$ cat config.mk
export PLATFORM = asap7
export DESIGN_NAME = cp0_exc_ctrl
export DESIGN_NICKNAME = d
export VERILOG_FILES = /design/src/rtl/cp0_exc_ctrl_pkg.sv /design/src/rtl/cp0_exc_ctrl_timer.sv /design/src/rtl/cp0_exc_ctrl.sv
export SDC_FILE = /design/constraint.sdc
export NUM_CORES = 1
export LEC_CHECK = 0
export BUFFER_PORTS_ARGS = -buffer_cell BUFx2_ASAP7_75t_R
export CELL_PAD_IN_SITES_DETAIL_PLACEMENT = 1
export CELL_PAD_IN_SITES_GLOBAL_PLACEMENT = 1
export CORE_UTILIZATION = 41
export CORNER = TC
export CTS_CLUSTER_DIAMETER = 25
export DETAILED_ROUTE_END_ITERATION = 10
export PLACE_DENSITY = 0.83
export RECOVER_POWER = 25
export SETUP_SLACK_MARGIN = 2.0
export SYNTH_ARGS = -nofsm -noshare
export SYNTH_HDL_FRONTEND = slang
export SYNTH_SLANG_ARGS = --single-unit
$ cat constraint.sdc
# times in ps, capacitances in fF
create_clock -name i_clk -period 450 [get_ports i_clk]
set_input_delay 90 -clock i_clk [delete_from_list [all_inputs] [get_ports i_clk]]
set_output_delay 90 -clock i_clk [all_outputs]
set_load 5 [all_outputs]
$ cat src/rtl/cp0_exc_ctrl_pkg.sv
// Shared CP0 definitions: cause codes, register numbers, Status/Cause bit positions.
// Also provides the Status/Cause read-formatting helpers used by the top.
package cp0_exc_ctrl_pkg;

    localparam logic [4:0] EXC_CAUSE_INT  = 5'h00;
    localparam logic [4:0] EXC_CAUSE_ADEL = 5'h04;
    localparam logic [4:0] EXC_CAUSE_ADES = 5'h05;
    localparam logic [4:0] EXC_CAUSE_SYS  = 5'h08;
    localparam logic [4:0] EXC_CAUSE_BP   = 5'h09;
    localparam logic [4:0] EXC_CAUSE_RI   = 5'h0A;
    localparam logic [4:0] EXC_CAUSE_OV   = 5'h0C;
    localparam logic [4:0] EXC_CAUSE_NOP  = 5'h1F;

    localparam logic [4:0] CP0_BADVADDR = 5'd8;
    localparam logic [4:0] CP0_COUNT    = 5'd9;
    localparam logic [4:0] CP0_COMPARE  = 5'd11;
    localparam logic [4:0] CP0_STATUS   = 5'd12;
    localparam logic [4:0] CP0_CAUSE    = 5'd13;
    localparam logic [4:0] CP0_EPC      = 5'd14;

    localparam int unsigned ST_IE     = 0;
    localparam int unsigned ST_EXL    = 1;
    localparam int unsigned ST_IM_LO  = 8;
    localparam int unsigned CA_EXC_LO = 2;
    localparam int unsigned CA_IP_LO  = 8;
    localparam int unsigned CA_BD     = 31;

    typedef struct packed {
        logic [7:0] im;
        logic       exl;
        logic       ie;
    } status_t;

    typedef struct packed {
        logic       bd;
        logic [5:0] ip_hw;
        logic [1:0] ip_sw;
        logic [4:0] exc;
    } cause_t;

    function automatic logic [31:0] status_rd(input status_t s);
        logic [31:0] r;
        r                  = '0;
        r[ST_IM_LO +: 8]   = s.im;
        r[ST_EXL]          = s.exl;
        r[ST_IE]           = s.ie;
        return r;
    endfunction

    function automatic logic [31:0] cause_rd(input cause_t c);
        logic [31:0] r;
        r                  = '0;
        r[CA_BD]           = c.bd;
        r[CA_IP_LO +: 8]   = {c.ip_hw, c.ip_sw};
        r[CA_EXC_LO +: 5]  = c.exc;
        return r;
    endfunction

endpackage

$ cat src/rtl/cp0_exc_ctrl_timer.sv
// cp0_timer: Count/Compare with divide-by-2 prescale and sticky timer interrupt.
// Compiled only when CP0_TIMER_EN is defined.
`ifdef CP0_TIMER_EN
module cp0_timer (
    input  logic        i_clk,
    input  logic        i_rst_n,
    input  logic        i_we_count,
    input  logic        i_we_compare,
    input  logic [31:0] i_wdata,
    output logic [31:0] o_count,
    output logic [31:0] o_compare,
    output logic        o_timer_int
);

    logic [31:0] r_count;
    logic [31:0] r_compare;
    logic        r_toggle;
    logic        r_timer_int;

    always_ff @(posedge i_clk or negedge i_rst_n) begin
        if (!i_rst_n) begin
            r_count     <= '0;
            r_compare   <= '0;
            r_toggle    <= 1'b0;
            r_timer_int <= 1'b0;
        end else begin
            // A software Count write overrides the pending increment and restarts the prescaler
            if (i_we_count) begin
                r_count  <= i_wdata;
                r_toggle <= 1'b0;
            end else begin
                r_toggle <= ~r_toggle;
                if (r_toggle) r_count <= r_count + 32'd1;
            end
            if (i_we_compare) begin
                r_compare   <= i_wdata;
                r_timer_int <= 1'b0;
            end else if (r_count == r_compare) begin
                r_timer_int <= 1'b1;
            end
        end
    end

    assign o_count     = r_count;
    assign o_compare   = r_compare;
    assign o_timer_int = r_timer_int;

endmodule
`endif

$ cat src/rtl/cp0_exc_ctrl.sv
// CP0 exception controller: sync-exception/interrupt arbitration, EPC/Status/Cause/BadVAddr.
// Define CP0_TIMER_EN to add the Count/Compare timer (cp0_timer) on IP[7].
module cp0_exc_ctrl
    import cp0_exc_ctrl_pkg::*;
(
    input  logic        i_clk,
    input  logic        i_rst_n,
    input  logic        i_MEM_valid,
    input  logic [31:0] i_MEM_pc,
    input  logic        i_MEM_in_delay_slot,
    input  logic [4:0]  i_MEM_exception_cause,
    input  logic [31:0] i_MEM_bad_vaddr,
    input  logic        i_MEM_is_eret,
    input  logic        i_MEM_cp0_we,
    input  logic [4:0]  i_MEM_cp0_addr,
    input  logic [31:0] i_MEM_cp0_wdata,
    input  logic [5:0]  i_hw_int,
    output logic        o_answer_exc,
    output logic [4:0]  o_exception_cause,
    output logic [31:0] o_epc_value,
    output logic [31:0] o_cp0_rdata,
    output logic        o_timer_int
);

    status_t     r_status;
    cause_t      r_cause;
    logic [31:0] r_epc;
    logic [31:0] r_badvaddr;

    logic        w_sync_exc;
    logic        w_int_pend;
    logic        w_answer;
    logic        w_eret;
    logic        w_mtc0;
    logic        w_timer_int;
    logic [4:0]  w_rec_code;

    assign w_sync_exc = i_MEM_valid && (i_MEM_exception_cause != EXC_CAUSE_NOP);
    assign w_int_pend = r_status.ie && !r_status.exl &&
                        (|({r_cause.ip_hw, r_cause.ip_sw} & r_status.im));
    assign w_answer   = i_MEM_valid && (w_sync_exc || w_int_pend);
    assign w_eret     = i_MEM_valid && !w_answer && i_MEM_is_eret;
    assign w_mtc0     = i_MEM_valid && !w_answer && !i_MEM_is_eret && i_MEM_cp0_we;
    assign w_rec_code = w_sync_exc ? i_MEM_exception_cause : EXC_CAUSE_INT;

`ifdef CP0_TIMER_EN
    logic [31:0] w_count;
    logic [31:0] w_compare;

    cp0_timer u_timer (
        .i_clk        (i_clk),
        .i_rst_n      (i_rst_n),
        .i_we_count   (w_mtc0 && (i_MEM_cp0_addr == CP0_COUNT)),
        .i_we_compare (w_mtc0 && (i_MEM_cp0_addr == CP0_COMPARE)),
        .i_wdata      (i_MEM_cp0_wdata),
        .o_count      (w_count),
        .o_compare    (w_compare),
        .o_timer_int  (w_timer_int)
    );
`else
    assign w_timer_int = 1'b0;
`endif

    always_ff @(posedge i_clk or negedge i_rst_n) begin
        if (!i_rst_n) begin
            r_status   <= '0;
            r_cause    <= '0;
            r_epc      <= '0;
            r_badvaddr <= '0;
        end else begin
            r_cause.ip_hw <= {i_hw_int[5] | w_timer_int, i_hw_int[4:0]};
            if (w_answer) begin
                r_cause.exc  <= w_rec_code;
                r_status.exl <= 1'b1;
                // A nested exception keeps the original return point
                if (!r_status.exl) begin
                    r_epc      <= i_MEM_in_delay_slot ? (i_MEM_pc - 32'd4) : i_MEM_pc;
                    r_cause.bd <= i_MEM_in_delay_slot;
                end
                if (w_sync_exc && (i_MEM_exception_cause == EXC_CAUSE_ADEL ||
                                   i_MEM_exception_cause == EXC_CAUSE_ADES))
                    r_badvaddr <= i_MEM_bad_vaddr;
            end else if (w_eret) begin
                r_status.exl <= 1'b0;
            end else if (w_mtc0) begin
                case (i_MEM_cp0_addr)
                    CP0_STATUS: begin
                        r_status.im  <= i_MEM_cp0_wdata[ST_IM_LO +: 8];
                        r_status.exl <= i_MEM_cp0_wdata[ST_EXL];
                        r_status.ie  <= i_MEM_cp0_wdata[ST_IE];
                    end
                    CP0_CAUSE: r_cause.ip_sw <= i_MEM_cp0_wdata[CA_IP_LO +: 2];
                    CP0_EPC:   r_epc         <= i_MEM_cp0_wdata;
                    default: ;
                endcase
            end
        end
    end

    always_comb begin
        o_cp0_rdata = '0;
        case (i_MEM_cp0_addr)
            CP0_BADVADDR: o_cp0_rdata = r_badvaddr;
            CP0_STATUS:   o_cp0_rdata = status_rd(r_status);
            CP0_CAUSE:    o_cp0_rdata = cause_rd(r_cause);
            CP0_EPC:      o_cp0_rdata = r_epc;
`ifdef CP0_TIMER_EN
            CP0_COUNT:    o_cp0_rdata = w_count;
            CP0_COMPARE:  o_cp0_rdata = w_compare;
`endif
            default: ;
        endcase
    end

    assign o_answer_exc      = w_answer;
    assign o_exception_cause = w_sync_exc ? i_MEM_exception_cause : EXC_CAUSE_NOP;
    assign o_epc_value       = r_epc;
    assign o_timer_int       = w_timer_int;

endmodule

==> results.sh, run 1 <==
export IMPL_post_cts_setup_buffer_count=0
export IMPL_cts_hold_buf=0
export IMPL_vias=6395
export IMPL_die_area_um2=246
export IMPL_clockBufferDepth=2
export IMPL_fmax_ghz=2.42
export IMPL_power_density_mw_per_mm2=7140
export IMPL_layout_drive_gt1_share_pct=42.2
export IMPL_port_buffers=187
export IMPL_violations="slew limit"
export IMPL_final_design_area_no_fill_um2=97.4
export IMPL_grt_overflow=0
export IMPL_postSynthAreaPerCell_um2=0.145
export IMPL_drv_cap=0
export IMPL_syn_to_final_growth_pct=26.9
export IMPL_place_hpwl_mm=1.80
export IMPL_crit_arrival_ps=323
export IMPL_numCtsBuffers=9
export IMPL_fin_crit_ps=413
export IMPL_ys_top_cells_by_area="DFFASRHQNx1, AO21x1, NAND2x1"
export IMPL_grt_pass1_vias=6153
export IMPL_track_usage_pct=10.9
export IMPL_h_tree_depth=3
export IMPL_cts_tree="built"
export IMPL_io_pins=189
export IMPL_worst_slew_pin_transition_ps=376
export IMPL_synthArstFlopShare_pct=100
export IMPL_p_leak_uw=0.0694
export IMPL_drt_pre_antenna_iters=4
export IMPL_synth_yosys_seq_area_share_pct=43.5
export IMPL_ys_types=39
export IMPL_grt_pass1_wl_mm=3.37
export IMPL_fin_nets=915
export IMPL_antenna_diode_count=0
export IMPL_place_area_um2=95.8
export IMPL_clk_latency_ps=66
export IMPL_worst_hold_slack_ps=20.7
export IMPL_synth_common_cells="DFFASRHQNx1, INVx1, AO21x1"
export IMPL_die_width_um=15.7
export IMPL_fillCellCount=1322
export IMPL_peakVddDrop_v=0.00210
export IMPL_syn_area_um2=76.8
export IMPL_drv_slew=84
export IMPL_initial_core_util_pct=41.8
export IMPL_fin_crit_sh_pct=91.8
export IMPL_clk_pin_slew_ps=29
export IMPL_wl_per_cell_um=2.47
export IMPL_place_gp_congestion=0.611
export IMPL_setup_viol_count_final=0
export IMPL_rsz0062_at_grt="false"
export IMPL_hold_path_class="input port to flop"
export IMPL_path_class="input port to primary output"
export IMPL_grt_max_degree=84
export IMPL_slew_headroom_pct=-17.6
export IMPL_cts_sinks=88
export IMPL_yosys_area_top_type="DFFASRHQNx1"
export IMPL_die_y_um=15.7
export IMPL_cp_required_ps=360
export IMPL_drc=0
export IMPL_tns_ps=0
export IMPL_cts_resized=0
export IMPL_syn_inst=530
export IMPL_critPathLaunchType="input port"
export IMPL_vias_per_cell=7.10
export IMPL_synth_most_common_cell="DFFASRHQNx1"
export IMPL_rows=50
export IMPL_initialDrtViolationCount=108
export IMPL_finalHoldViolations=0
export IMPL_synthFlopType="DFFASRHQNx1"
export IMPL_status="finished, violations left"
export IMPL_routed_wl_mm=2.23
export IMPL_cp_end_kind="primary output"
export IMPL_synth_warnings=1
export IMPL_path_max_fanout=19
export IMPL_fp_coreArea_um2=184
export IMPL_yosys_register_bits=88
export IMPL_fin_skew_ps=5.34
export IMPL_route_antenna_remaining_nets=0
export IMPL_cts_root_buf="BUFx4"
export IMPL_synth_top_area_share_pct=43.5
## flip-flops by register name, summed over array words and instances, names as in the netlist
register	count
o_epc_value	32
r_badvaddr	32
r_cause	14
r_status	10
## worst max-delay path: stages
cell	delay (ps)
BUFx2	19
INVx1	15
AND4x1	37
NAND2x1	54
BUFx6f	48
OAI22x1	18
BUFx2	34
## metrics by stage
stage                     std cells  total power (µW)  util, %  worst slack [ps]
after floorplan                 617               480        -              87.8
after global placement          886               563     52.2              46.5
after detailed placement        886               567     52.2              41.3
after CTS                       901               696     53.0              41.6
after global routing            901               716     53.0              32.1
final                           901               695     53.0              37.0
## placed cells by master (no fill, tap or decap), types with 3 or more instances in the layout
cell type,Yosys,layout
OR4x2,5,5
AND2x2,5,5
OR5x1,5,5
TIEHIx1,1,88
AO21x1,52,52
BUFx2,22,188
OA222x2,6,6
BUFx6f,4,4
INVx1,57,57
AND3x1,4,4
OAI22x1,23,23
NAND3x1,3,3
NOR2x1,36,36
AO22x1,8,8
OR2x2,15,15
NAND2x1,39,39
AND4x1,4,4
OA22x2,22,22
OA21x2,29,29
OR4x1,8,8
OR3x1,25,25
BUFx3,2,7
XOR2x2,13,13
DFFASRHQNx1,88,88
BUFx4,0,9
OA211x2,17,17
OAI21x1,17,17
AO22x2,6,6
## per-layer routing
layer	share of wire, %	vias to the layer above	global-route usage, %	routed length [µm]
M1	-	2317	-	-
M2	37	3498	25.4	833
M3	46	443	20.8	1020
M4	9.9	137	2.77	221
M5	6.7	0	4.47	149
M6	0	0	0	0
M7	0	-	0	0
## path summary, 6_finish.rpt
| path | from | to | slack (ps) | depth (start not counted) |
|---|---|---|---|---|
| max | i_MEM_cp0_addr[0] | o_cp0_rdata[23] | 37 | 7 |
| max in group asynchronous | i_rst_n | r_status[5] | 218 | 2 |
| min reg2reg | r_cause[2] | r_cause[2] | 59 | 1 |
| min in group asynchronous | i_rst_n | o_epc_value[13] | 99 | 1 |
| min | i_hw_int[2] | r_cause[9] | 21 | 1 |
| max reg2reg | r_status[7] | o_epc_value[27] | 101 | 8 |
## logic make-up after synthesis
kind of cell	Yosys count	share of synthesized area, %
compound gates	185	28.2
xor+xnor	16	3.36
other cells	2	0.114
simple gates	152	18.3
flops	88	43.5
buf+inv	87	6.57
## where the power goes
part           switching (µW)  internal (µW)  total [µW]
Sequential               49.5            267         317
Clock                    80.7           52.0         133
Combinational             140            105         245
## layout make-up
class                      count  area, µm²  area share, %
multi-input combinational    353       38.3           39.3
sequential                    88       33.4           34.3
timing repair buffer         198       14.8           15.2
tie                           89       3.89           4.00
tap                          100       2.92           2.99
inverter                      58       2.57           2.64
clock buffer                  11       1.20           1.23
clock inverter                 4      0.350          0.359
No activity file was read; power rests on OpenSTA's default activity.
==> inputs of run 2 (changes only) <==
CORE_ASPECT_RATIO = 1.75   (was unset)
==> run 2 against run 1 <==
Effect of this change:
- the run now ends clean
- via count about the same
- count of clock-buffer cells in the layout up 3
- maximum frequency is 4.6% lower
- utilization grew 0.67 points
- non-clock buffer count increased by 2
- first-iteration DRC count grew 48%
- total power up 0.80%
- die area rose by 0.87%
- final cell count rose by 3.9%
- register-to-register slack better by 3 ps
- critical path type is now flop to primary output
==> results.sh, run 2 (synthesis results as in run 1) <==
export IMPL_drc=0
export IMPL_hold_depth=1
export IMPL_switching_power_uw=266
export IMPL_slowest_delay_ps=70
export IMPL_wl_per_cell_um=2.47
export IMPL_rsz0062_at_grt="false"
export IMPL_p_int_uw=434
export IMPL_cts_root_buf="BUFx4"
export IMPL_setup_viol_count_final=0
export IMPL_vias_per_cell=6.84
export IMPL_die_y_um=20.1
export IMPL_grt_max_degree=57
export IMPL_path_max_fanout=56
export IMPL_cp_required_ps=360
export IMPL_route_m4_wl_um=210
export IMPL_final_util_pct=53.7
export IMPL_path_class="flop to primary output"
export IMPL_clockBufferDepth=2
export IMPL_cts_sinks=88
export IMPL_fp_coreArea_um2=184
export IMPL_post_cts_setup_buffer_count=0
export IMPL_layout_commonest_cell="BUFx2"
export IMPL_drt_m2_wl_um=670
export IMPL_h_tree_depth=3
export IMPL_peakVddDrop_v=0.00238
export IMPL_io_pins=189
export IMPL_grt_pass1_vias=6311
export IMPL_route_antenna_remaining_nets=0
export IMPL_clk_pin_slew_ps=26
export IMPL_initialDrtViolationCount=160
export IMPL_crit_path_top_delay_cell="DFFASRHQNx1"
export IMPL_r2r_start="r_status[3]"
export IMPL_r2r_setup_slack_ps=103
export IMPL_cts_hold_buf=0
export IMPL_power_frac_comb_pct=35.4
export IMPL_hold_path_endpoint="r_cause[7]"
export IMPL_layout_drive_gt1_share_pct=42.4
export IMPL_final_cell_mix="BUFx2, DFFASRHQNx1, TIEHIx1, INVx1, AO21x1"
export IMPL_hp_start="i_hw_int[0]"
export IMPL_drv_slew=0
export IMPL_cp_top_family="buffers and inverters"
export IMPL_finalHoldViolations=0
export IMPL_syn_to_final_growth_pct=28.5
export IMPL_initial_core_util_pct=41.8
export IMPL_fillCellCount=1362
export IMPL_seqPwrFrac_pct=44.9
export IMPL_numCtsBuffers=9
export IMPL_startpoint="r_status[3]"
export IMPL_cts_tree="built"
export IMPL_p_leak_uw=0.0699
export IMPL_vias=6400
export IMPL_r2r_end="o_epc_value[2]"
export IMPL_fin_crit_ps=433
export IMPL_routed_wl_mm=2.31
export IMPL_port_buffers=187
export IMPL_grt_pass1_wl_mm=3.44
export IMPL_fin_nets=917
export IMPL_place_gp_congestion=0.580
export IMPL_hold_path_class="input port to flop"
export IMPL_cp_end_kind="primary output"
export IMPL_power_density_mw_per_mm2=7100
export IMPL_track_usage_pct=11.2
export IMPL_crit_arrival_ps=343
export IMPL_die_area_um2=248
export IMPL_fin_crit_sh_pct=96.2
export IMPL_reg2reg_depth=8
export IMPL_worst_slew_pin_transition_ps=265
export IMPL_p_clk_share_pct=19.7
export IMPL_rows=66
export IMPL_critPathLaunchType="flop"
export IMPL_cts_resized=0
export IMPL_place_hpwl_mm=1.91
export IMPL_cp_num_buf_inv=3
export IMPL_path_cells="OA22x2 > AND4x1 > OA21x2 > INVx3 > BUFx10 > BUFx2"
export IMPL_swShare_pct=38.0
export IMPL_clk_latency_ps=66
export IMPL_tns_ps=0
export IMPL_die_width_um=12.3
export IMPL_antenna_diode_count=0
export IMPL_route_m3_wl_mm=1.27
export IMPL_drt_pre_antenna_iters=2
export IMPL_fin_skew_ps=4.36
export IMPL_drv_cap=0
export IMPL_fmax_ghz=2.31
export IMPL_grt_overflow=0
export IMPL_slew_headroom_pct=17.1
export IMPL_status="completed"
[run 2: worst max path at each step]
stage,endpoint,slack [ps],cells after the start
finish,o_answer_exc,17,6
global route,o_answer_exc,10,6
CTS,o_answer_exc,22,6
detailed placement,o_cp0_rdata[25],44,7
global placement,o_cp0_rdata[25],51,7
floorplan,o_answer_exc,88,6
[run 2: routing by layer]
layer  track usage [%]  vias to the layer above  part of all wire (%)
M1                   -                     2323                     -
M2                19.8                     3546                    29
M3                25.5                      419                    55
M4                3.80                      112                   9.1
M5                5.22                        0                   7.0
M6                   0                        0                     0
M7                   0                        -                     0
[run 2: through the flow]
| step | total power, µW | area (µm²) | instances | hold WS [ps] | setup WS, ps |
|---|---|---|---|---|---|
| after floorplan | 480 | 80.6 | 617 | 55.3 | 87.8 |
| after global placement | 563 | 97.0 | 920 | 59.9 | 50.6 |
| after detailed placement | 568 | 97.0 | 920 | 58.5 | 43.5 |
| after CTS | 701 | 98.7 | 936 | 20.0 | 21.6 |
| after global routing | 719 | 98.7 | 936 | 15.7 | 10.1 |
| final | 700 | 98.7 | 936 | 21.3 | 17.2 |
[run 2: power groups by stage]
| stage | Clock, µW | Combinational (µW) | Sequential, µW |
|---|---|---|---|
| finish | 138 | 248 | 315 |
| global route | 145 | 257 | 318 |
| CTS | 138 | 248 | 315 |
| detailed placement | 0 | 247 | 321 |
| global placement | 0 | 244 | 319 |
| floorplan | 0 | 172 | 308 |
[run 2: area by class of cell]
class                      instances  area (µm²)  area share [%]
multi-input combinational        353        38.3            38.8
tap                              132        3.85            3.90
tie                               89        3.89            3.95
clock inverter                     2       0.146           0.148
clock buffer                      14        1.52            1.54
sequential                        88        33.4            33.8
timing repair buffer             200        15.1            15.3
inverter                          58        2.57            2.60
